File: config.mk
export PLATFORM = asap7
export DESIGN_NAME = bus_mailbox_port
export DESIGN_NICKNAME = d
export VERILOG_FILES = /design/src/rtl/bus_mailbox_port.sv
export SDC_FILE = /design/constraint.sdc
export NUM_CORES = 1
export LEC_CHECK = 0
export BUFFER_PORTS_ARGS = -buffer_cell BUFx2_ASAP7_75t_R
export CORE_MARGIN = 1
export CORE_UTILIZATION = 52
export CORNER = BC
export CTS_BUF_LIST = BUFx16f_ASAP7_75t_R
export DETAILED_ROUTE_END_ITERATION = 7
export PLACE_DENSITY = 0.69
export RECOVER_POWER = 100
export SLEW_MARGIN = 10
export SYNTH_ARGS = -nofsm -noshare
export SYNTH_HDL_FRONTEND = slang
export SYNTH_SLANG_ARGS = --single-unit
File: constraint.sdc
# times in ps, capacitances in fF
create_clock -name clk -period 457 [get_ports clk]
set_input_delay 91.4 -clock clk [delete_from_list [all_inputs] [get_ports clk]]
set_output_delay 91.4 -clock clk [all_outputs]
set_load 2 [all_outputs]
File: src/rtl/bus_mailbox_port.sv
// Memory-mapped mailbox on the BU2020 bus: CPU-fed TX FIFO, producer-fed RX FIFO, status/mask registers.
// Optional registered interrupt output enabled by defining MAILBOX_IRQ_EN.
module bus_mailbox_port #(
  parameter logic [11:0] BASE_ADDR = 12'hFF0,
  parameter int          DEPTH     = 8,
  parameter int          DATA_W    = 16
) (
  input  logic              clk,
  input  logic              rst_n,
  input  logic [11:0]       address_bus,
  input  logic [DATA_W-1:0] data_bus,
  input  logic              write_mode,
  output logic [DATA_W-1:0] io_rdata,
  output logic              io_hit,
  output logic              tx_valid,
  output logic [DATA_W-1:0] tx_data,
  input  logic              tx_ready,
  input  logic              rx_valid,
  input  logic [DATA_W-1:0] rx_data,
  output logic              rx_ready,
  output logic              irq
);

  localparam int         PTR_W    = $clog2(DEPTH);
  localparam logic [3:0] FULL_CNT = 4'(DEPTH);

  logic [DATA_W-1:0] tx_mem_q [DEPTH];
  logic [DATA_W-1:0] tx_mem_d [DEPTH];
  logic [DATA_W-1:0] rx_mem_q [DEPTH];
  logic [DATA_W-1:0] rx_mem_d [DEPTH];
  logic [PTR_W-1:0]  tx_wptr_q, tx_wptr_d, tx_rptr_q, tx_rptr_d;
  logic [PTR_W-1:0]  rx_wptr_q, rx_wptr_d, rx_rptr_q, rx_rptr_d;
  logic [3:0]        tx_count_q, tx_count_d, rx_count_q, rx_count_d;
  logic              tx_ovf_q, tx_ovf_d, rx_ovf_q, rx_ovf_d;

  logic [11:0] offset;
  logic [1:0]  reg_sel;
  logic        in_win;
  logic        wr_tx, wr_rx, wr_status;
  logic        tx_full, tx_empty, rx_full, rx_empty;
  logic        tx_push, tx_pop, rx_push, rx_pop;
  logic        tx_ovf_set, rx_ovf_set;
  logic [2:0]  mask_rd;
  logic [15:0] status;

  assign offset    = address_bus - BASE_ADDR;
  assign in_win    = (offset < 12'd8) && !offset[0];
  assign reg_sel   = offset[2:1];
  assign wr_tx     = write_mode && in_win && (reg_sel == 2'd0);
  assign wr_rx     = write_mode && in_win && (reg_sel == 2'd1);
  assign wr_status = write_mode && in_win && (reg_sel == 2'd2);

  assign tx_full  = (tx_count_q == FULL_CNT);
  assign tx_empty = (tx_count_q == 4'd0);
  assign rx_full  = (rx_count_q == FULL_CNT);
  assign rx_empty = (rx_count_q == 4'd0);

  assign tx_valid = !tx_empty;
  assign tx_data  = tx_mem_q[tx_rptr_q];
  assign rx_ready = !rx_full;

  // A push into a full TX FIFO still lands when the consumer drains the head on the same edge.
  assign tx_pop     = tx_valid && tx_ready;
  assign tx_push    = wr_tx && (!tx_full || tx_pop);
  assign tx_ovf_set = wr_tx && !tx_push;

  // rx_ready comes from state only, so a word offered on the edge that pops a full FIFO is lost
  // without flagging overflow: the FIFO did make room, the producer simply saw ready low.
  assign rx_pop     = wr_rx && !rx_empty;
  assign rx_push    = rx_valid && !rx_full;
  assign rx_ovf_set = rx_valid && rx_full && !rx_pop;

  assign status = {tx_count_q, rx_count_q, 2'b00, rx_ovf_q, tx_ovf_q,
                   rx_empty, rx_full, tx_empty, tx_full};

  always_comb begin
    tx_mem_d   = tx_mem_q;
    rx_mem_d   = rx_mem_q;
    tx_wptr_d  = tx_wptr_q;
    tx_rptr_d  = tx_rptr_q;
    rx_wptr_d  = rx_wptr_q;
    rx_rptr_d  = rx_rptr_q;
    tx_ovf_d   = tx_ovf_q;
    rx_ovf_d   = rx_ovf_q;
    tx_count_d = tx_count_q + 4'(tx_push) - 4'(tx_pop);
    rx_count_d = rx_count_q + 4'(rx_push) - 4'(rx_pop);
    if (tx_push) begin
      tx_mem_d[tx_wptr_q] = data_bus;
      tx_wptr_d           = tx_wptr_q + PTR_W'(1);
    end
    if (tx_pop) tx_rptr_d = tx_rptr_q + PTR_W'(1);
    if (rx_push) begin
      rx_mem_d[rx_wptr_q] = rx_data;
      rx_wptr_d           = rx_wptr_q + PTR_W'(1);
    end
    if (rx_pop) rx_rptr_d = rx_rptr_q + PTR_W'(1);
    // Setting wins over a same-edge write-one-to-clear.
    if (wr_status && data_bus[4]) tx_ovf_d = 1'b0;
    if (wr_status && data_bus[5]) rx_ovf_d = 1'b0;
    if (tx_ovf_set) tx_ovf_d = 1'b1;
    if (rx_ovf_set) rx_ovf_d = 1'b1;
  end

  always_ff @(posedge clk or negedge rst_n) begin
    if (!rst_n) begin
      for (int i = 0; i < DEPTH; i++) begin
        tx_mem_q[i] <= '0;
        rx_mem_q[i] <= '0;
      end
      tx_wptr_q  <= '0;
      tx_rptr_q  <= '0;
      rx_wptr_q  <= '0;
      rx_rptr_q  <= '0;
      tx_count_q <= 4'd0;
      rx_count_q <= 4'd0;
      tx_ovf_q   <= 1'b0;
      rx_ovf_q   <= 1'b0;
    end else begin
      tx_mem_q   <= tx_mem_d;
      rx_mem_q   <= rx_mem_d;
      tx_wptr_q  <= tx_wptr_d;
      tx_rptr_q  <= tx_rptr_d;
      rx_wptr_q  <= rx_wptr_d;
      rx_rptr_q  <= rx_rptr_d;
      tx_count_q <= tx_count_d;
      rx_count_q <= rx_count_d;
      tx_ovf_q   <= tx_ovf_d;
      rx_ovf_q   <= rx_ovf_d;
    end
  end

`ifdef MAILBOX_IRQ_EN
  logic       wr_mask;
  logic [2:0] mask_q, mask_d;
  logic       irq_q, irq_d;

  assign wr_mask = write_mode && in_win && (reg_sel == 2'd3);

  always_comb begin
    mask_d = mask_q;
    if (wr_mask) mask_d = data_bus[2:0];
    irq_d = (mask_q[0] & !rx_empty) | (mask_q[1] & tx_empty) |
            (mask_q[2] & (tx_ovf_q | rx_ovf_q));
  end

  always_ff @(posedge clk or negedge rst_n) begin
    if (!rst_n) begin
      mask_q <= 3'b000;
      irq_q  <= 1'b0;
    end else begin
      mask_q <= mask_d;
      irq_q  <= irq_d;
    end
  end

  assign mask_rd = mask_q;
  assign irq     = irq_q;
`else
  assign mask_rd = 3'b000;
  assign irq     = 1'b0;
`endif

  assign io_hit = !write_mode && in_win;

  always_comb begin
    io_rdata = '0;
    if (io_hit) begin
      case (reg_sel)
        2'd1:    io_rdata = rx_empty ? '0 : rx_mem_q[rx_rptr_q];
        2'd2:    io_rdata = status;
        2'd3:    io_rdata = {13'b0, mask_rd};
        default: io_rdata = '0;
      endcase
    end
  end

endmodule
File: asap7_excerpts/config.mk
# Some lines of asap7/config.mk
# A value set with ?= is a default, which the design's own settings replace.
export DONT_USE_CELLS          = *x1p*_ASAP7* *xp*_ASAP7*
export DONT_USE_CELLS          += SDF* ICG*
export MIN_ROUTING_LAYER       ?= M2
export MIN_CLK_ROUTING_LAYER   ?= M4
export MAX_ROUTING_LAYER       ?= M7
File: asap7_excerpts/tech.lef
# Some lines of asap7/lef/asap7_tech_1x_201209.lef
LAYER M2
  TYPE ROUTING ;
  DIRECTION HORIZONTAL ;
  WIDTH 0.018 ;
  PITCH 0.045 0.036 ;
END M2
LAYER M3
  TYPE ROUTING ;
  DIRECTION VERTICAL ;
  PITCH 0.036 ;
  WIDTH 0.018 ;
END M3
LAYER M4
  TYPE ROUTING ;
  DIRECTION HORIZONTAL ;
  PITCH 0.048 ;
  WIDTH 0.024 ;
END M4
LAYER M5
  TYPE ROUTING ;
  DIRECTION VERTICAL ;
  PITCH 0.048 ;
  WIDTH 0.024 ;
END M5
LAYER M6
  TYPE ROUTING ;
  DIRECTION HORIZONTAL ;
  PITCH 0.064 ;
  WIDTH 0.032 ;
END M6
LAYER M7
  TYPE ROUTING ;
  DIRECTION VERTICAL ;
  PITCH 0.064 ;
  WIDTH 0.032 ;
  TYPE ROUTING ;
  DIRECTION VERTICAL ;
END M7
# Some lines of asap7/lef/asap7sc7p5t_28_R_1x_220121a.lef
SITE asap7sc7p5t
  CLASS CORE ;
  SIZE 0.054 BY 0.270 ;
END asap7sc7p5t
File: asap7_excerpts/setRC.tcl
# Some lines of asap7/setRC.tcl
# kohm/um and fF/um, for estimates until the routed wires are extracted.
set_layer_rc -layer M2 -resistance 4.62311E-02 -capacitance 1.84542E-01
set_layer_rc -layer M3 -resistance 3.63251E-02 -capacitance 1.53955E-01
set_layer_rc -layer M4 -resistance 2.03083E-02 -capacitance 1.89434E-01
set_layer_rc -layer M5 -resistance 1.93005E-02 -capacitance 1.71593E-01
set_layer_rc -layer M6 -resistance 1.18619E-02 -capacitance 1.76146E-01
set_layer_rc -layer M7 -resistance 1.25311E-02 -capacitance 1.47030E-01
set_wire_rc -signal -resistance 3.23151E-02 -capacitance 1.73323E-01
set_wire_rc -clock -resistance 5.13971E-02 -capacitance 1.44549E-01
File: asap7_excerpts/cells.lib
/* An excerpt, not the whole library; the values are those that the flow read. It holds, for a
   selection of cell families, the type with the most instances after synthesis (run 1). It also
   covers part of the worst setup path after layout (run 1). Some of that path's arcs have their
   delay table, in full. Of an arc's conditions, only those that set its delay on the path are kept.
   All files have the units and conditions of the first. Other cells, attributes and tables are
   omitted. */
/* asap7/lib/NLDM/asap7sc7p5t_AO_RVT_FF_nldm_211120.lib.gz */
library (asap7sc7p5t_AO_RVT_FF_nldm_211120) {
  delay_model : table_lookup;
  capacitive_load_unit (1,ff);
  leakage_power_unit : "1pW";
  time_unit : "1ps";
  voltage_unit : "1V";
  input_threshold_pct_fall : 50;
  input_threshold_pct_rise : 50;
  nom_temperature : 0;
  nom_voltage : 0.77;
  output_threshold_pct_fall : 50;
  output_threshold_pct_rise : 50;
  slew_lower_threshold_pct_fall : 10;
  slew_lower_threshold_pct_rise : 10;
  slew_upper_threshold_pct_fall : 90;
  slew_upper_threshold_pct_rise : 90;
  operating_conditions (PVT_0P77V_0C) {
    process : 1;
    temperature : 0;
    voltage : 0.77;
  }
  lu_table_template (delay_template_7x7_x1) {
    variable_1 : input_net_transition;
    variable_2 : total_output_net_capacitance;
  }
  cell (AO33x2_ASAP7_75t_R) {
    area : 0.1458;
    pin (Y) {
      direction : output;
      function : "(A1 * A2 * A3) + (B1 * B2 * B3)";
      timing () {
        related_pin : "A3";
        timing_sense : positive_unate;
        timing_type : combinational;
        when : "(A1 * A2 * B1 * B2 * !B3)";
        cell_fall (delay_template_7x7_x1) {
          index_1 ("5, 10, 20, 40, 80, 160, 320");
          index_2 ("1.44, 2.88, 5.76, 11.52, 23.04, 46.08, 92.16");
          values ( \
            "30.5098, 33.546, 38.3311, 46.3088, 60.434, 87.4787, 141.08", \
            "31.7493, 34.7882, 39.6333, 47.528, 61.6816, 88.7548, 142.329", \
            "34.1446, 37.1854, 41.9887, 49.9641, 64.1431, 91.2088, 144.781", \
            "38.7962, 41.8439, 46.6257, 54.5418, 68.678, 95.7245, 149.276", \
            "46.8535, 50.0071, 54.9354, 62.9995, 77.2292, 104.286, 157.872", \
            "58.916, 62.2686, 67.5154, 75.8217, 90.1855, 117.27, 170.887", \
            "77.7846, 81.521, 87.1597, 95.9177, 110.67, 137.948, 191.574" \
          );
        }
      }
    }
    pin (A1) {
      direction : input;
      capacitance : 0.545852;
    }
    pin (A2) {
      direction : input;
      capacitance : 0.48147;
    }
    pin (A3) {
      direction : input;
      capacitance : 0.514887;
    }
    pin (B1) {
      direction : input;
      capacitance : 0.579361;
    }
    pin (B2) {
      direction : input;
      capacitance : 0.521092;
    }
    pin (B3) {
      direction : input;
      capacitance : 0.542474;
    }
  }
}
/* asap7/lib/NLDM/asap7sc7p5t_INVBUF_RVT_FF_nldm_220122.lib.gz */
library (asap7sc7p5t_INVBUF_RVT_FF_nldm_211120) {
  cell (INVx1_ASAP7_75t_R) {
    area : 0.04374;
    leakage_power () {
      value : 32.6162;
    }
    pin (Y) {
      direction : output;
      function : "!A";
    }
    pin (A) {
      direction : input;
      capacitance : 0.683716;
    }
  }
}
/* asap7/lib/NLDM/asap7sc7p5t_OA_RVT_FF_nldm_211120.lib.gz */
library (asap7sc7p5t_OA_RVT_FF_nldm_211120) {
  lu_table_template (delay_template_7x7_x1) {
    variable_1 : input_net_transition;
    variable_2 : total_output_net_capacitance;
  }
  cell (OA21x2_ASAP7_75t_R) {
    area : 0.10206;
    leakage_power () {
      value : 118.393;
    }
    pin (Y) {
      direction : output;
      function : "(A1 * B) + (A2 * B)";
      timing () {
        related_pin : "A1";
        timing_sense : positive_unate;
        timing_type : combinational;
        cell_fall (delay_template_7x7_x1) {
          index_1 ("5, 10, 20, 40, 80, 160, 320");
          index_2 ("1.44, 2.88, 5.76, 11.52, 23.04, 46.08, 92.16");
          values ( \
            "16.9888, 19.4744, 23.5925, 30.8285, 44.4644, 71.2803, 124.764", \
            "18.0556, 20.5361, 24.6566, 31.9028, 45.534, 72.3642, 125.871", \
            "20.2547, 22.7275, 26.8179, 34.0033, 47.6281, 74.5127, 127.923", \
            "23.7309, 26.284, 30.5035, 37.8566, 51.5199, 78.3427, 131.831", \
            "29.0106, 31.7012, 36.047, 43.5237, 57.2979, 84.1206, 137.581", \
            "36.7434, 39.6477, 44.2654, 51.9074, 65.7758, 92.7177, 146.326", \
            "48.0763, 51.3305, 56.2412, 64.256, 78.4745, 105.434, 158.912" \
          );
        }
      }
    }
    pin (A1) {
      direction : input;
      capacitance : 0.618357;
    }
    pin (A2) {
      direction : input;
      capacitance : 0.64849;
    }
    pin (B) {
      direction : input;
      capacitance : 0.636321;
    }
  }
}
/* asap7/lib/NLDM/asap7sc7p5t_SIMPLE_RVT_FF_nldm_211120.lib.gz */
library (asap7sc7p5t_SIMPLE_RVT_FF_nldm_250407) {
  cell (NAND2x1_ASAP7_75t_R) {
    area : 0.08748;
    cell_leakage_power : 73.0228;
    leakage_power () {
      value : 73.0228;
    }
    pin (Y) {
      direction : output;
      function : "(!A) + (!B)";
    }
    pin (A) {
      direction : input;
      capacitance : 1.07898;
    }
    pin (B) {
      direction : input;
      capacitance : 1.08055;
    }
  }
}
/* asap7/lib/NLDM/asap7sc7p5t_SEQ_RVT_FF_nldm_220123.lib */
library (asap7sc7p5t_SEQ_RVT_FF_nldm_220123) {
  lu_table_template (delay_template_7x7) {
    variable_1 : input_net_transition;
    variable_2 : total_output_net_capacitance;
  }
  cell (DFFASRHQNx1_ASAP7_75t_R) {
    area : 0.37908;
    leakage_power () {
      value : 190.671;
    }
    pin (QN) {
      direction : output;
      function : "IQN";
      timing () {
        related_pin : "CLK";
        timing_sense : non_unate;
        timing_type : rising_edge;
        cell_fall (delay_template_7x7) {
          index_1 ("5, 10, 20, 40, 80, 160, 320");
          index_2 ("0.72, 1.44, 2.88, 5.76, 11.52, 23.04, 46.08");
          values ( \
            "36.5224, 40.4407, 46.7566, 56.3899, 71.9257, 99.6584, 153.253", \
            "38.0546, 41.9779, 48.2945, 57.9249, 73.4601, 101.169, 154.744", \
            "40.8568, 44.7739, 51.0991, 60.73, 76.2625, 103.966, 157.508", \
            "45.0069, 48.9207, 55.2367, 64.8754, 80.4174, 108.155, 161.747", \
            "50.5199, 54.4289, 60.7485, 70.3828, 85.9414, 113.695, 167.257", \
            "57.7569, 61.6462, 67.9493, 77.5765, 93.1119, 120.851, 174.49", \
            "66.8251, 70.6945, 76.9778, 86.5942, 102.135, 129.85, 183.41" \
          );
        }
      }
    }
    pin (CLK) {
      direction : input;
      capacitance : 0.503152;
    }
    pin (D) {
      direction : input;
      capacitance : 0.623429;
    }
    pin (RESETN) {
      direction : input;
      capacitance : 0.802909;
    }
    pin (SETN) {
      direction : input;
      capacitance : 1.16446;
    }
    ff (IQN,IQNN) {
      clear : "!SETN";
      clocked_on : "CLK";
      next_state : "!D";
      preset : "!RESETN";
    }
  }
}
After elaboration in Yosys (flattened, before gate mapping)
Index checks and enable logic that the tools add are counted.
W data, S select, Z words.
{ "word_totals": {"ff_bits": 278, "input_bits": 49, "out_inout_bits": 36, "wordCells": 98} }
{ "classes": {"n_addsub": 9, "magnitude_cmp": 7, "eq_ne": 4, "mux": 19, "bitwise_logic": 4, "reduce_logical": 31} }
{ "ops": {"columns": ["op", "count"], "rows": [
  ["$bwmux W128", 2],
  ["$mux W16", 8],
  ["$bmux W16 S3", 2],
  ["$demux W16 S3", 2],
  ["$pmux W16 S2", 1],
  ["$logic_and A1 B1 Y1", 17],
  ["$ge A4 B4 Y1 const B", 4],
  ["$not A3 Y4", 4],
  ["$add A3 B1 Y3 const B", 4],
  ["$lt A12 B4 Y1 const B", 1],
  ["$sub A12 B12 Y12 const B", 1],
  ["$add A4 B1 Y4", 2],
  ["$eq A4 B4 Y1 const B", 2],
  ["$logic_not A1 Y1", 8],
  ["$logic_not A4 Y1", 2],
  ["$lt A4 B1 Y1 const B", 2],
  ["$sub A4 B1 Y4", 2],
  ["$mux W1", 4],
  ["$reduce_bool A2 Y1", 2],
  ["$eq A2 B1 Y1 const B", 1],
  ["$eq A2 B2 Y1 const B", 1],
  ["$logic_not A2 Y1", 1],
  ["$logic_or A1 B1 Y1", 1]
]} }

Logic depth before layout (Yosys ltp)
Gate-level depths: netlist (run 1).
{ "logic_depth": {"depth_word": 9, "ltp_mapped": 9, "ltp_nobuf": 8} }

Least setup slack after synthesis (run 1)
OpenSTA, ideal clock, no wires.
{ "synth_timing": {"kind": "input -> output", "startpoint": "input port address_bus[7]", "endpoint": "output port io_rdata[10]", "t_arrival_ps": 218.6, "t_required_ps": 365.6, "setup_slack_ps": 147.0, "stages": 5, "n_path_buf": 1, "path_cell_list": "AND2x2 > AND5x2 > AND3x1 > BUFx2 > OA21x2"} }
{ "synth_between": {"elab_chain_cells": 5} }
{ "synth_lines": {"columns": ["element", "line", "rtl"], "rows": [
  ["from (decl)", "10", "input logic [11:0] address_bus,"],
  ["$sub A12 B12 Y12", "46", "assign offset = address_bus - BASE_ADDR;"],
  ["$lt A12 B4 Y1", "47", "assign in_win = (offset < 12'd8) && !offset[0];"],
  ["$logic_and A1 B1 Y1", "47", null],
  ["$logic_and A1 B1 Y1", "163", "assign io_hit = !write_mode && in_win;"],
  ["net io_hit", "14", "output logic io_hit,"],
  ["$mux W16", "167", "if (io_hit) begin"],
  ["to (decl)", "13", "output logic [DATA_W-1:0] io_rdata,"]
]} }
The timed path passes the listed nets, and every way through them passes these cells.

Final worst setup path (run 1)
{ "layout_timing": {"startpoint": "register rx_rptr_q[1]", "endpoint": "output port io_rdata[11]"} }
{ "layout_between": {"elab_chain_cells": 7} }
{ "layout_lines": {"columns": ["element", "line", "rtl"], "rows": [
  ["from (decl)", "32", "logic [PTR_W-1:0] rx_wptr_q, rx_wptr_d, rx_rptr_q, rx_rptr_d;"],
  ["from (signal assigned)", "124", "rx_rptr_q <= rx_rptr_d;"],
  ["$not A3 Y4 (implied by the code)", "169", "2'd1: io_rdata = rx_empty ? '0 : rx_mem_q[rx_rptr_q];"],
  ["$bmux W16 S3", "169", null],
  ["$mux W16 (implied by the code) (2 in a row)", "169", null],
  ["$mux W16", "169", null],
  ["$pmux W16 S2", "168", "case (reg_sel)"],
  ["$mux W16", "167", null]
]} }
Every way passes these cells. The select of a mux whose other input is x is not followed.

The excerpt's cells in the synthesized netlist (run 1)
{ "synth_cell_usage": {"columns": ["cell_type", "count", "area_um2"], "rows": [
  ["NAND2x1", 347, 30.356],
  ["DFFASRHQNx1", 278, 105.384],
  ["OA21x2", 148, 15.105],
  ["INVx1", 97, 4.243],
  ["AO33x2", 28, 4.082],
  ["other types (33)", 606, 60.624],
  ["total", 1504, 219.794]
]} }

Worst setup path after layout (run 1), arc by arc
Loads are pin plus wire capacitance. Wire resistance can move a delay away from a plain table lookup.
{ "layout_launch": {"kind": "register -> output", "launch_clock_arrival_ps": 54.5} }
{ "layout_arcs": {"columns": ["cell_type", "arc", "edges", "input_wire_delay_ps", "input_slew_ps", "load_cap_fF", "arc_delay_ps", "t_out_ps"], "rows": [
  ["DFFASRHQNx1", "CLK -> QN", "rise -> fall", 0.0, 16.2, 2.73, 49.3, 103.7],
  ["INVx2", "A -> Y", "fall -> rise", 0.2, 26.5, 34.60, 52.2, 156.1],
  ["BUFx2", "A -> Y", "rise -> rise", 8.1, 115.9, 26.80, 61.0, 225.2],
  ["NAND2x1", "A -> Y", "rise -> fall", 4.8, 89.8, 0.59, 9.3, 239.2],
  ["AO33x2", "A3 -> Y", "fall -> fall", 0.0, 14.4, 3.65, 36.6, 275.9],
  ["OA21x2", "A1 -> Y", "fall -> fall", 1.5, 18.4, 0.92, 19.0, 296.4],
  ["OA21x2", "A2 -> Y", "fall -> fall", 0.1, 8.3, 0.70, 16.5, 313.1],
  ["BUFx2", "A -> Y", "fall -> fall", 0.1, 7.5, 2.39, 15.5, 328.6]
]} }
{ "layout_capture": {"t_arrival_ps": 328.9, "t_required_ps": 365.6, "setup_slack_ps": 36.7} }

==> Implementation_results.wiki, run 1 <==
{| class="wikitable"
! Metric !! Value
|-
| Outcome || complete, but fails checks
|-
| Failing checks || slew limit
|-
| Clock buffer count from CTS || 16
|-
| Fmax || 2380 MHz
|-
| CP Max Fanout || 29
|-
| Number of antenna repair diodes || 0
|-
| Worst setup timing slack at the placement stage || 91.6 ps
|-
| Switching fraction of total power || 0.351
|-
| Final Non-Filler Cells || 1,939
|-
| Site row count || 75
|-
| Number of nets at the end of the flow || 1,831
|-
| Setup violators final || 0
|-
| Total global-route track usage || 0.108
|-
| Via count of the first global-routing pass || 12,980
|-
| Flop and latch count out of synthesis || 278
|-
| Share of power burned in the clock network || 0.203
|-
| Max Clock Skew || 6.98 ps
|-
| Detailed-route via count || 14,596
|-
| Critical path capture point type || output pin
|-
| Resize count post-CTS || 0
|-
| Total DRC errors in the routed layout || 0
|-
| Mapped cell area || 220 sq um
|-
| Pre-Repair DR Iteration Count || 6
|-
| Wire length of the first global-routing pass || 7100 um
|-
| Power share of the combinational group || 0.372
|-
| Worst skew pair latency || 56 ps
|-
| Critical register-to-register path startpoint || tx_count_q[0]
|-
| Core outline area || 416 sq um
|-
| Final worst setup slack || 36.7 ps
|-
| Remaining global-route overflow || 0
|-
| Area added between synthesis and finish || 8.20%
|-
| # clock sinks || 278
|-
| H-Tree Level Count || 1
|-
| Drt via density || 7.53
|-
| Starting Density || 0.529
|-
| Number of port buffers || 83
|-
| Detailed Route WL || 4630 um
|-
| Final weighted congestion in routability-driven placement || 0.559
|-
| Hold buffer count at CTS || 0
|-
| Max clock buf depth || 3
|-
| Pin count of the biggest net entering global routing || 89
|-
| Proportion of power drawn by flip-flops and latches || 0.424
|-
| Count of boundary I/O pins || 85
|-
| Final HPWL DP || 2950 um
|-
| Share of post-route cells with drive strength above 1 || 0.255
|-
| Count of yosys warnings during synthesis || 1
|-
| Sequential element share of the synthesized area || 0.479
|-
| Total power divided by cell area || 14,000 mW/mm^2
|-
| Final-report hold violation count || 0
|-
| Count of mapped cells out of synthesis || 1,504
|-
| Data required, critical path || 366 ps
|-
| Peak supply drop || 5.75 mV
|-
| Final period util || 0.920
|-
| Switch Pwr || 1.17 mW
|-
| Setup slack, reg-to-reg || 98 ps
|-
| Crit Path Category || flop to output pin
|-
| Wire length per cell after detailed routing || 2.39 um
|-
| Data arrival time of the critical path || 329 ps
|-
| Clock root buffer || BUFx16f_ASAP7_75t_R
|-
| Worst relative slew slack || -0.0622
|-
| Number of buffers inserted to repair setup after CTS || 0
|-
| TritonCTS clock tree || built
|-
| Class of the tightest hold or removal check || flop to flop
|-
| Most used flip-flop cell after synthesis || DFFASRHQNx1_ASAP7_75t_R
|-
| Clock transition at the registers of the reported paths || 16 ps
|-
| Final setup TNS || 0 ps
|-
| Number of distinct library cells after synthesis || 38
|-
| Pins over their slew limit || 36
|-
| Number of DRC markers in iteration 0 || 482
|-
| Average cell area after synthesis || 0.146 sq um
|-
| Number of placed instances, taps included || 1,912
|-
| Share of flip-flops with an asynchronous set or reset after synthesis || 1.00
|-
| Hold worst-path end || rx_mem_q[70]
|-
| DRT antenna net count || 0
|-
| Worst hold path cell count || 1
|-
| Y dimension of the die || 22.6 um
|-
| Depth of the most critical reg-to-reg path || 5
|-
| Leakage component of the power || 129 nW
|-
| Minimum period implied by the final worst setup slack || 420 ps
|-
| Element type at the critical path start || flop
|-
| P_int || 2.16 mW
|-
| Unrepaired setup endpoints after global routing || no
|-
| Tightest Pin Transition || 340 ps
|-
| Critical hold path startpoint || rx_mem_q[70]
|-
| Die X-Extent || 22.6 um
|-
| R2r endpoint || tx_mem_q[98]
|-
| Max-capacitance violation count || 0
|-
| Area enclosed by the die boundary || 509 sq um
|}
## cell usage in the layout (no fill, tap or decap)
cell type / netlist / layout
OR5x1_ASAP7_75t_R: 8 / 8
INVx5_ASAP7_75t_R: 0 / 2
AND2x2_ASAP7_75t_R: 28 / 28
INVx4_ASAP7_75t_R: 0 / 1
NOR3x1_ASAP7_75t_R: 1 / 1
NAND3x1_ASAP7_75t_R: 1 / 1
BUFx6f_ASAP7_75t_R: 7 / 2
TIEHIx1_ASAP7_75t_R: 1 / 278
INVx2_ASAP7_75t_R: 2 / 6
DFFASRHQNx1_ASAP7_75t_R: 278 / 278
AOI21x1_ASAP7_75t_R: 3 / 3
AND4x1_ASAP7_75t_R: 8 / 11
AO33x2_ASAP7_75t_R: 28 / 28
OR4x1_ASAP7_75t_R: 6 / 6
NAND2x1_ASAP7_75t_R: 347 / 349
FAx1_ASAP7_75t_R: 2 / 2
NOR2x1_ASAP7_75t_R: 79 / 79
AO22x1_ASAP7_75t_R: 1 / 1
OR2x2_ASAP7_75t_R: 7 / 7
AO32x1_ASAP7_75t_R: 1 / 1
OAI21x1_ASAP7_75t_R: 50 / 50
BUFx16f_ASAP7_75t_R: 0 / 17
XNOR2x2_ASAP7_75t_R: 15 / 15
BUFx3_ASAP7_75t_R: 23 / 4
OR3x1_ASAP7_75t_R: 38 / 38
AND3x1_ASAP7_75t_R: 42 / 43
INVx1_ASAP7_75t_R: 97 / 100
AO21x2_ASAP7_75t_R: 23 / 23
BUFx2_ASAP7_75t_R: 84 / 102
OA21x2_ASAP7_75t_R: 148 / 148
XOR2x2_ASAP7_75t_R: 2 / 2
AND5x1_ASAP7_75t_R: 1 / 3
TIELOx1_ASAP7_75t_R: 1 / 1
OA211x2_ASAP7_75t_R: 71 / 71
AO21x1_ASAP7_75t_R: 80 / 80
## sequential cells by signal, indices dropped and copies added (netlist names)
name and flops:
rx_mem_q 128, tx_ovf_q 1, tx_mem_q 128, rx_rptr_q 3
rx_ovf_q 1, rx_count_q 4, tx_count_q 4, tx_rptr_q 3
rx_wptr_q 3, tx_wptr_q 3
## through the flow
step	cell area [sq um]	hold slack, ps	util	total power [mW]
CTS	239	38.7	0.575	3.33
detailed placement	233	38.5	0.560	2.66
global route	238	39.1	0.572	3.42
floorplan	232	36.9	-	2.46
finish	238	38.2	0.572	3.32
global placement	233	38.1	0.560	2.65
## per-layer routing
layer | wire length (um) | GRT usage
M3 | 2440 | 0.241
M5 | 124 | 0.0193
M6 | 0 | 0
M4 | 400 | 0.0148
M2 | 1670 | 0.252
M7 | 0 | 0
## worst max path at each step
stage | from | endpoint | slack, ps
after floorplan | address_bus[7] | io_rdata[10] | 147
after global placement | address_bus[1] | rx_count_q[2] | 98
after detailed placement | address_bus[1] | rx_count_q[2] | 92
after CTS | tx_rptr_q[1] | tx_data[11] | 65
after global routing | rx_rptr_q[1] | io_rdata[11] | 30
final | rx_rptr_q[1] | io_rdata[11] | 37
## logic make-up after synthesis
kind of cell / synth area share
XOR/XNOR: 0.0124
flip-flops: 0.479
AND/OR/NAND/NOR: 0.234
buffers and inverters: 0.0750
AO/OA/AOI/OAI: 0.197
other: 0.000398
adder cells (fa/ha/maj): 0.00186
## Yosys cell counts (8+ instances only)
master / n / area (sq um)
NAND2x1_ASAP7_75t_R: 347 / 30.4
DFFASRHQNx1_ASAP7_75t_R: 278 / 105
OA21x2_ASAP7_75t_R: 148 / 15.1
INVx1_ASAP7_75t_R: 97 / 4.24
BUFx2_ASAP7_75t_R: 84 / 6.12
AO21x1_ASAP7_75t_R: 80 / 7.00
NOR2x1_ASAP7_75t_R: 79 / 6.91
OA211x2_ASAP7_75t_R: 71 / 8.28
OAI21x1_ASAP7_75t_R: 50 / 5.83
AND3x1_ASAP7_75t_R: 42 / 3.67
OR3x1_ASAP7_75t_R: 38 / 3.32
AND2x2_ASAP7_75t_R: 28 / 2.45
AO33x2_ASAP7_75t_R: 28 / 4.08
AO21x2_ASAP7_75t_R: 23 / 2.35
BUFx3_ASAP7_75t_R: 23 / 2.01
XNOR2x2_ASAP7_75t_R: 15 / 2.41
BUFx12f_ASAP7_75t_R: 10 / 2.62
AND4x1_ASAP7_75t_R: 8 / 0.816
OR5x1_ASAP7_75t_R: 8 / 0.933
## power groups by stage
| stage | Sequential, mW | Clock [mW] | Combinational, mW |
|---|---|---|---|
| after floorplan | 1.40 | 0 | 1.06 |
| after global placement | 1.42 | 0 | 1.22 |
| after detailed placement | 1.43 | 0 | 1.24 |
| after CTS | 1.41 | 0.683 | 1.24 |
| after global routing | 1.42 | 0.707 | 1.29 |
| final | 1.41 | 0.676 | 1.24 |
## layout make-up
type,instances,area [sq um]
Fill cell,2177,178
Timing Repair Buffer,108,8.08
Clock inverter,10,0.671
Clock buffer,17,5.45
Multi-Input combinational cell,998,97.3
Inverter,99,4.34
Tie cell,279,12.2
Sequential cell,278,105
Tap cell,150,4.37
## critical path: stages, from the launching register on
cell and delay, ps:
DFFASRHQNx1_ASAP7_75t_R 49, INVx2_ASAP7_75t_R 52, BUFx2_ASAP7_75t_R 61, NAND2x1_ASAP7_75t_R 9, AO33x2_ASAP7_75t_R 37, OA21x2_ASAP7_75t_R 19, OA21x2_ASAP7_75t_R 17, BUFx2_ASAP7_75t_R 16
(Power assumes the default switching activity.)
==> run 2, diff against run 1 <==
--- a/config.mk
+++ b/config.mk
@@ -7,11 +7,11 @@
 export LEC_CHECK = 0
 export BUFFER_PORTS_ARGS = -buffer_cell BUFx2_ASAP7_75t_R
 export CORE_MARGIN = 1
-export CORE_UTILIZATION = 52
+export CORE_UTILIZATION = 55
 export CORNER = BC
 export CTS_BUF_LIST = BUFx16f_ASAP7_75t_R
 export DETAILED_ROUTE_END_ITERATION = 7
-export PLACE_DENSITY = 0.69
+export PLACE_DENSITY = 0.73
 export RECOVER_POWER = 100
 export SLEW_MARGIN = 10
 export SYNTH_ARGS = -nofsm -noshare
==> Implementation_results.wiki, run 2 (synthesized netlist as in run 1, its figures left out) <==
{| class="wikitable"
! Metric !! Value
|-
| Outcome || complete, but fails checks
|-
| Failing checks || capacitance limit, slew limit
|-
| Final HPWL DP || 2970 um
|-
| CP Max Fanout || 37
|-
| Top flop regs || rx_mem_q: 128 flops, tx_mem_q: 128 flops
|-
| Final worst setup slack || 32.3 ps
|-
| Class of the tightest hold or removal check || flop to flop
|-
| Site row count || 73
|-
| Clock transition at the registers of the reported paths || 14 ps
|-
| P_int || 2.16 mW
|-
| Wire length of the first global-routing pass || 7100 um
|-
| Worst setup timing slack at the placement stage || 80.5 ps
|-
| # clock sinks || 278
|-
| Register area || 105 sq um
|-
| Total power divided by cell area || 13,900 mW/mm^2
|-
| Worst-case hold slack || 38.4 ps
|-
| Count of boundary I/O pins || 85
|-
| Final period util || 0.929
|-
| Hold buffer count at CTS || 0
|-
| Minimum period implied by the final worst setup slack || 425 ps
|-
| Max clock buf depth || 3
|-
| Total DRC errors in the routed layout || 0
|-
| Remaining global-route overflow || 0
|-
| Fill cell instance count of the final layout || 2,112
|-
| Tightest Pin Transition || 381 ps
|-
| Core outline area || 393 sq um
|-
| Worst relative slew slack || -0.189
|-
| Switch Pwr || 1.16 mW
|-
| Pre-Repair DR Iteration Count || 4
|-
| Launching element of the worst setup path || tx_rptr_q[1]
|-
| Data required, critical path || 366 ps
|-
| Number of buffers inserted to repair setup after CTS || 0
|-
| Data arrival time of the critical path || 333 ps
|-
| Most frequent standard cell in the layout excluding fill and tap cells || NAND2x1_ASAP7_75t_R
|-
| Unrepaired setup endpoints after global routing || no
|-
| Share of power burned in the clock network || 0.203
|-
| Power share of the combinational group || 0.368
|-
| Worst skew pair latency || 56 ps
|-
| R2r endpoint || tx_mem_q[45]
|-
| Final weighted congestion in routability-driven placement || 0.556
|-
| Number of port buffers || 83
|-
| Via count of the first global-routing pass || 13,122
|-
| Leading cell types in the layout, fill and taps excluded || NAND2x1_ASAP7_75t_R, DFFASRHQNx1_ASAP7_75t_R, TIEHIx1_ASAP7_75t_R
|-
| Crit Path Category || flop to output pin
|-
| Wire length per cell after detailed routing || 2.38 um
|-
| Depth of the most critical reg-to-reg path || 5
|-
| Setup violators final || 0
|-
| Leakage component of the power || 129 nW
|-
| Pins over their slew limit || 107
|-
| Switching fraction of total power || 0.348
|-
| Clock buffer count from CTS || 16
|-
| Starting Density || 0.560
|-
| Multi-input combinational cell area || 97.3 sq um
|-
| Worst setup path endpoint || tx_data[0]
|-
| Fmax || 2350 MHz
|-
| Total global-route track usage || 0.114
|-
| Pin count of the biggest net entering global routing || 107
|-
| Max-capacitance violation count || 1
|-
| Max Clock Skew || 5.28 ps
|-
| Setup slack, reg-to-reg || 97 ps
|-
| DRT antenna net count || 0
|-
| Drt via density || 7.51
|-
| Number of antenna repair diodes || 0
|-
| Number of nets at the end of the flow || 1,831
|-
| Share of post-route cells with drive strength above 1 || 0.255
|-
| Area enclosed by the die boundary || 484 sq um
|-
| Detailed Route WL || 4620 um
|-
| Y dimension of the die || 22.0 um
|-
| Worst hold path cell count || 1
|-
| Critical path capture point type || output pin
|-
| Final-report hold violation count || 0
|-
| Element type at the critical path start || flop
|-
| Detailed-route via count || 14,536
|-
| Proportion of power drawn by flip-flops and latches || 0.429
|-
| H-Tree Level Count || 1
|-
| Final setup TNS || 0 ps
|-
| TritonCTS clock tree || built
|-
| Resize count post-CTS || 0
|-
| Clock root buffer || BUFx16f_ASAP7_75t_R
|-
| Area added between synthesis and finish || 8.21%
|-
| Die X-Extent || 22.0 um
|-
| Peak supply drop || 4.79 mV
|-
| Critical register-to-register path startpoint || tx_count_q[0]
|-
| Number of DRC markers in iteration 0 || 371
|}
[run 2: worst min path at each step]
stage | end | start
floorplan | rx_mem_q[70] | rx_mem_q[70]
global placement | rx_mem_q[70] | rx_mem_q[70]
detailed placement | rx_mem_q[66] | rx_mem_q[66]
CTS | rx_mem_q[28] | rx_mem_q[28]
global route | rx_mem_q[83] | rx_mem_q[83]
finish | rx_mem_q[28] | rx_mem_q[28]
[run 2: through the flow]
stage | util | instance area (sq um) | cells | total power [mW]
global route | 0.606 | 238 | 1936 | 3.41
detailed placement | 0.593 | 233 | 1908 | 2.66
global placement | 0.593 | 233 | 1908 | 2.64
floorplan | - | 232 | 1781 | 2.46
CTS | 0.609 | 239 | 1936 | 3.32
finish | 0.606 | 238 | 1936 | 3.32
[run 2: critical path, stage by stage, from the launching register on]
cell and delay, ps:
DFFASRHQNx1_ASAP7_75t_R 39, BUFx3_ASAP7_75t_R 34, INVx1_ASAP7_75t_R 78, OA211x2_ASAP7_75t_R 65, OR3x1_ASAP7_75t_R 21, AND2x2_ASAP7_75t_R 15, BUFx2_ASAP7_75t_R 15
[run 2: cell type report]
type / instances / area share
Tie cell: 279 / 0.0513
Clock buffer: 17 / 0.0229
Inverter: 99 / 0.0183
Multi-Input combinational cell: 998 / 0.409
Tap cell: 146 / 0.0179
Sequential cell: 278 / 0.443
Timing Repair Buffer: 108 / 0.0346
Clock inverter: 11 / 0.00276
[run 2: metal layers]
layer	GRT usage	wire, um	vias up
M1	-	-	5274
M2	0.257	1560	8315
M3	0.256	2480	852
M4	0.0171	426	95
M5	0.0219	143	0
M6	0	0	0
M7	0	0	-
[run 2: power groups by stage]
stage               Clock [mW]  Combinational [mW]  Sequential [mW]
floorplan                    0                1.06             1.40
global placement             0                1.20             1.44
detailed placement           0                1.22             1.44
CTS                      0.678                1.22             1.42
global route             0.701                1.28             1.44
finish                   0.674                1.22             1.42
==> run 3, diff against run 2 <==
--- a/config.mk
+++ b/config.mk
@@ -6,7 +6,7 @@
 export NUM_CORES = 1
 export LEC_CHECK = 0
 export BUFFER_PORTS_ARGS = -buffer_cell BUFx2_ASAP7_75t_R
-export CORE_MARGIN = 1
+export CORE_MARGIN = 1.2
 export CORE_UTILIZATION = 55
 export CORNER = BC
 export CTS_BUF_LIST = BUFx16f_ASAP7_75t_R
==> Implementation_results.wiki, run 3 (synthesized netlist as in run 1, its figures left out) <==
{| class="wikitable"
! Metric !! Value
|-
| Outcome || complete, no violations
|-
| Final Non-Filler Cells || 1,941
|-
| Data arrival time of the critical path || 328 ps
|-
| Proportion of power drawn by flip-flops and latches || 0.429
|-
| Critical path capture point type || output pin
|-
| Number of buffers inserted to repair setup after CTS || 0
|-
| Worst path cell trace || INVx2 > BUFx2 > NAND2x1 > AO33x2 > OA21x2 > OA21x2 > BUFx2
|-
| Clock buffer count from CTS || 16
|-
| Hold buffer count at CTS || 0
|-
| Clock transition at the registers of the reported paths || 14 ps
|-
| Switching fraction of total power || 0.350
|-
| Pin count of the biggest net entering global routing || 110
|-
| Top flop regs || rx_mem_q: 128 flops, tx_mem_q: 128 flops
|-
| Setup violators final || 0
|-
| Length of routed wiring on M2 || 1560 um
|-
| Peak supply drop || 4.91 mV
|-
| Drt via density || 7.56
|-
| Switch Pwr || 1.16 mW
|-
| Total global-route track usage || 0.109
|-
| Detail Route M4 WL || 432 um
|-
| Final HPWL DP || 3010 um
|-
| Crit Path Category || flop to output pin
|-
| Minimum period implied by the final worst setup slack || 419 ps
|-
| Fmax || 2390 MHz
|-
| Most frequent standard cell in the layout excluding fill and tap cells || NAND2x1_ASAP7_75t_R
|-
| Detailed Route WL || 4610 um
|-
| M3 routed WL || 2470 um
|-
| Total power divided by cell area || 14,000 mW/mm^2
|-
| Power share of the combinational group || 0.370
|-
| Class of the tightest hold or removal check || flop to flop
|-
| Starting Density || 0.560
|-
| Number of placed instances, taps included || 1,913
|-
| Data required, critical path || 366 ps
|-
| Count of buffer and inverter cells on the critical path || 3
|-
| Remaining global-route overflow || 0
|-
| Element type at the critical path start || flop
|-
| Count of boundary I/O pins || 85
|-
| # clock sinks || 278
|-
| Final weighted congestion in routability-driven placement || 0.577
|-
| H-Tree Level Count || 1
|-
| Max clock buf depth || 3
|-
| Pins over their slew limit || 0
|-
| Unrepaired setup endpoints after global routing || no
|-
| Resize count post-CTS || 0
|-
| Number of DRC markers in iteration 0 || 397
|-
| Detailed-route via count || 14,667
|-
| Die X-Extent || 22.4 um
|-
| Area added between synthesis and finish || 8.31%
|-
| CP Max Fanout || 25
|-
| Final period util || 0.917
|-
| Clock root buffer || BUFx16f_ASAP7_75t_R
|-
| DRT antenna net count || 0
|-
| Number of nets at the end of the flow || 1,837
|-
| Tightest Pin Transition || 252 ps
|-
| P_int || 2.16 mW
|-
| Number of port buffers || 83
|-
| Final setup TNS || 0 ps
|-
| Worst skew pair latency || 56 ps
|-
| Max Clock Skew || 6.04 ps
|-
| Y dimension of the die || 22.4 um
|-
| Core outline area || 393 sq um
|-
| Pre-Repair DR Iteration Count || 4
|-
| Top delay family on crit path || buffers and inverters
|-
| Share of power burned in the clock network || 0.201
|-
| Utilization of the core after routing || 0.606
|-
| Site row count || 73
|-
| Standard cell with the maximum stage delay on the critical path || BUFx2_ASAP7_75t_R
|-
| Leading cell types in the layout, fill and taps excluded || NAND2x1_ASAP7_75t_R, DFFASRHQNx1_ASAP7_75t_R, TIEHIx1_ASAP7_75t_R
|-
| Final-report hold violation count || 0
|-
| Max Used Layer || M5
|-
| Area enclosed by the die boundary || 501 sq um
|-
| Max-capacitance violation count || 0
|-
| Wire length per cell after detailed routing || 2.38 um
|-
| Share of post-route cells with drive strength above 1 || 0.256
|-
| Leakage component of the power || 129 nW
|-
| Via count of the first global-routing pass || 12,958
|-
| Total DRC errors in the routed layout || 0
|-
| Wire length of the first global-routing pass || 7160 um
|-
| Number of antenna repair diodes || 0
|-
| Worst relative slew slack || 0.212
|-
| Largest incremental delay on the critical path || 60 ps
|-
| TritonCTS clock tree || built
|}
-- run 3: changes by cell type in the layout (fill, tap and decap cells not counted) --
cell,change
INVx2_ASAP7_75t_R,-2
BUFx2_ASAP7_75t_R,+6
INVx1_ASAP7_75t_R,+2
BUFx3_ASAP7_75t_R,+2
BUFx6f_ASAP7_75t_R,-2
INVx3_ASAP7_75t_R,-1
-- run 3: layer usage --
metal  GRT usage  vias up
M3         0.245      959
M2         0.249     8322
M4        0.0131      101
M6             0        0
M7             0        -
M1             -     5285
M5        0.0216        0
-- run 3: power by group through the flow --
stage,Combinational (mW),Sequential (mW),Clock [mW]
2_1_floorplan,1.06,1.40,0
3_3_place_gp,1.22,1.44,0
3_5_place_dp,1.23,1.44,0
4_1_cts,1.23,1.42,0.672
5_1_grt,1.29,1.44,0.695
6_report,1.23,1.42,0.668
-- run 3: worst paths after layout --
path / slack, ps / startpoint / to / cells after the start
worst max-delay path: 38 / rx_rptr_q[1] / io_rdata[10] / 7
worst min-delay path: 38 / rx_mem_q[90] / rx_mem_q[90] / 1
worst max register to register: 92 / tx_count_q[0] / tx_mem_q[45] / 5
worst min register to register: 38 / rx_mem_q[90] / rx_mem_q[90] / 1
max in group asynchronous: 125 / rst_n / rx_mem_q[2] / 3
min in group asynchronous: 57 / rst_n / tx_mem_q[87] / 1
-- run 3: final cells by class --
cell class                      count  area (sq um)
Clock buffer                       17          5.45
Clock inverter                     10         0.554
Inverter                           99          4.36
Fill cell                        2139           155
Timing Repair Buffer              114          8.54
Tie cell                          279          12.2
Multi-Input combinational cell    998          97.3
Tap cell                          146          4.26
Sequential cell                   278           105
-- run 3: through the flow --
stage	power [mW]	cell area, sq um	hold slack [ps]	setup WS (ps)
final	3.32	238	38.2	37.7
after global placement	2.66	233	38.1	99.9
after detailed placement	2.67	233	38.5	93.2
after global routing	3.42	238	39.2	32.7
after floorplan	2.46	232	36.9	147
after CTS	3.33	239	38.7	64.1
-- run 3: worst register-to-register path, delay by kind of cell, from the launching register on --
kind | cells | stage delay, ps
AOI/OAI and AO/OA | 2 | 49
and+or+nand+nor | 3 | 239
DFF | 1 | 59
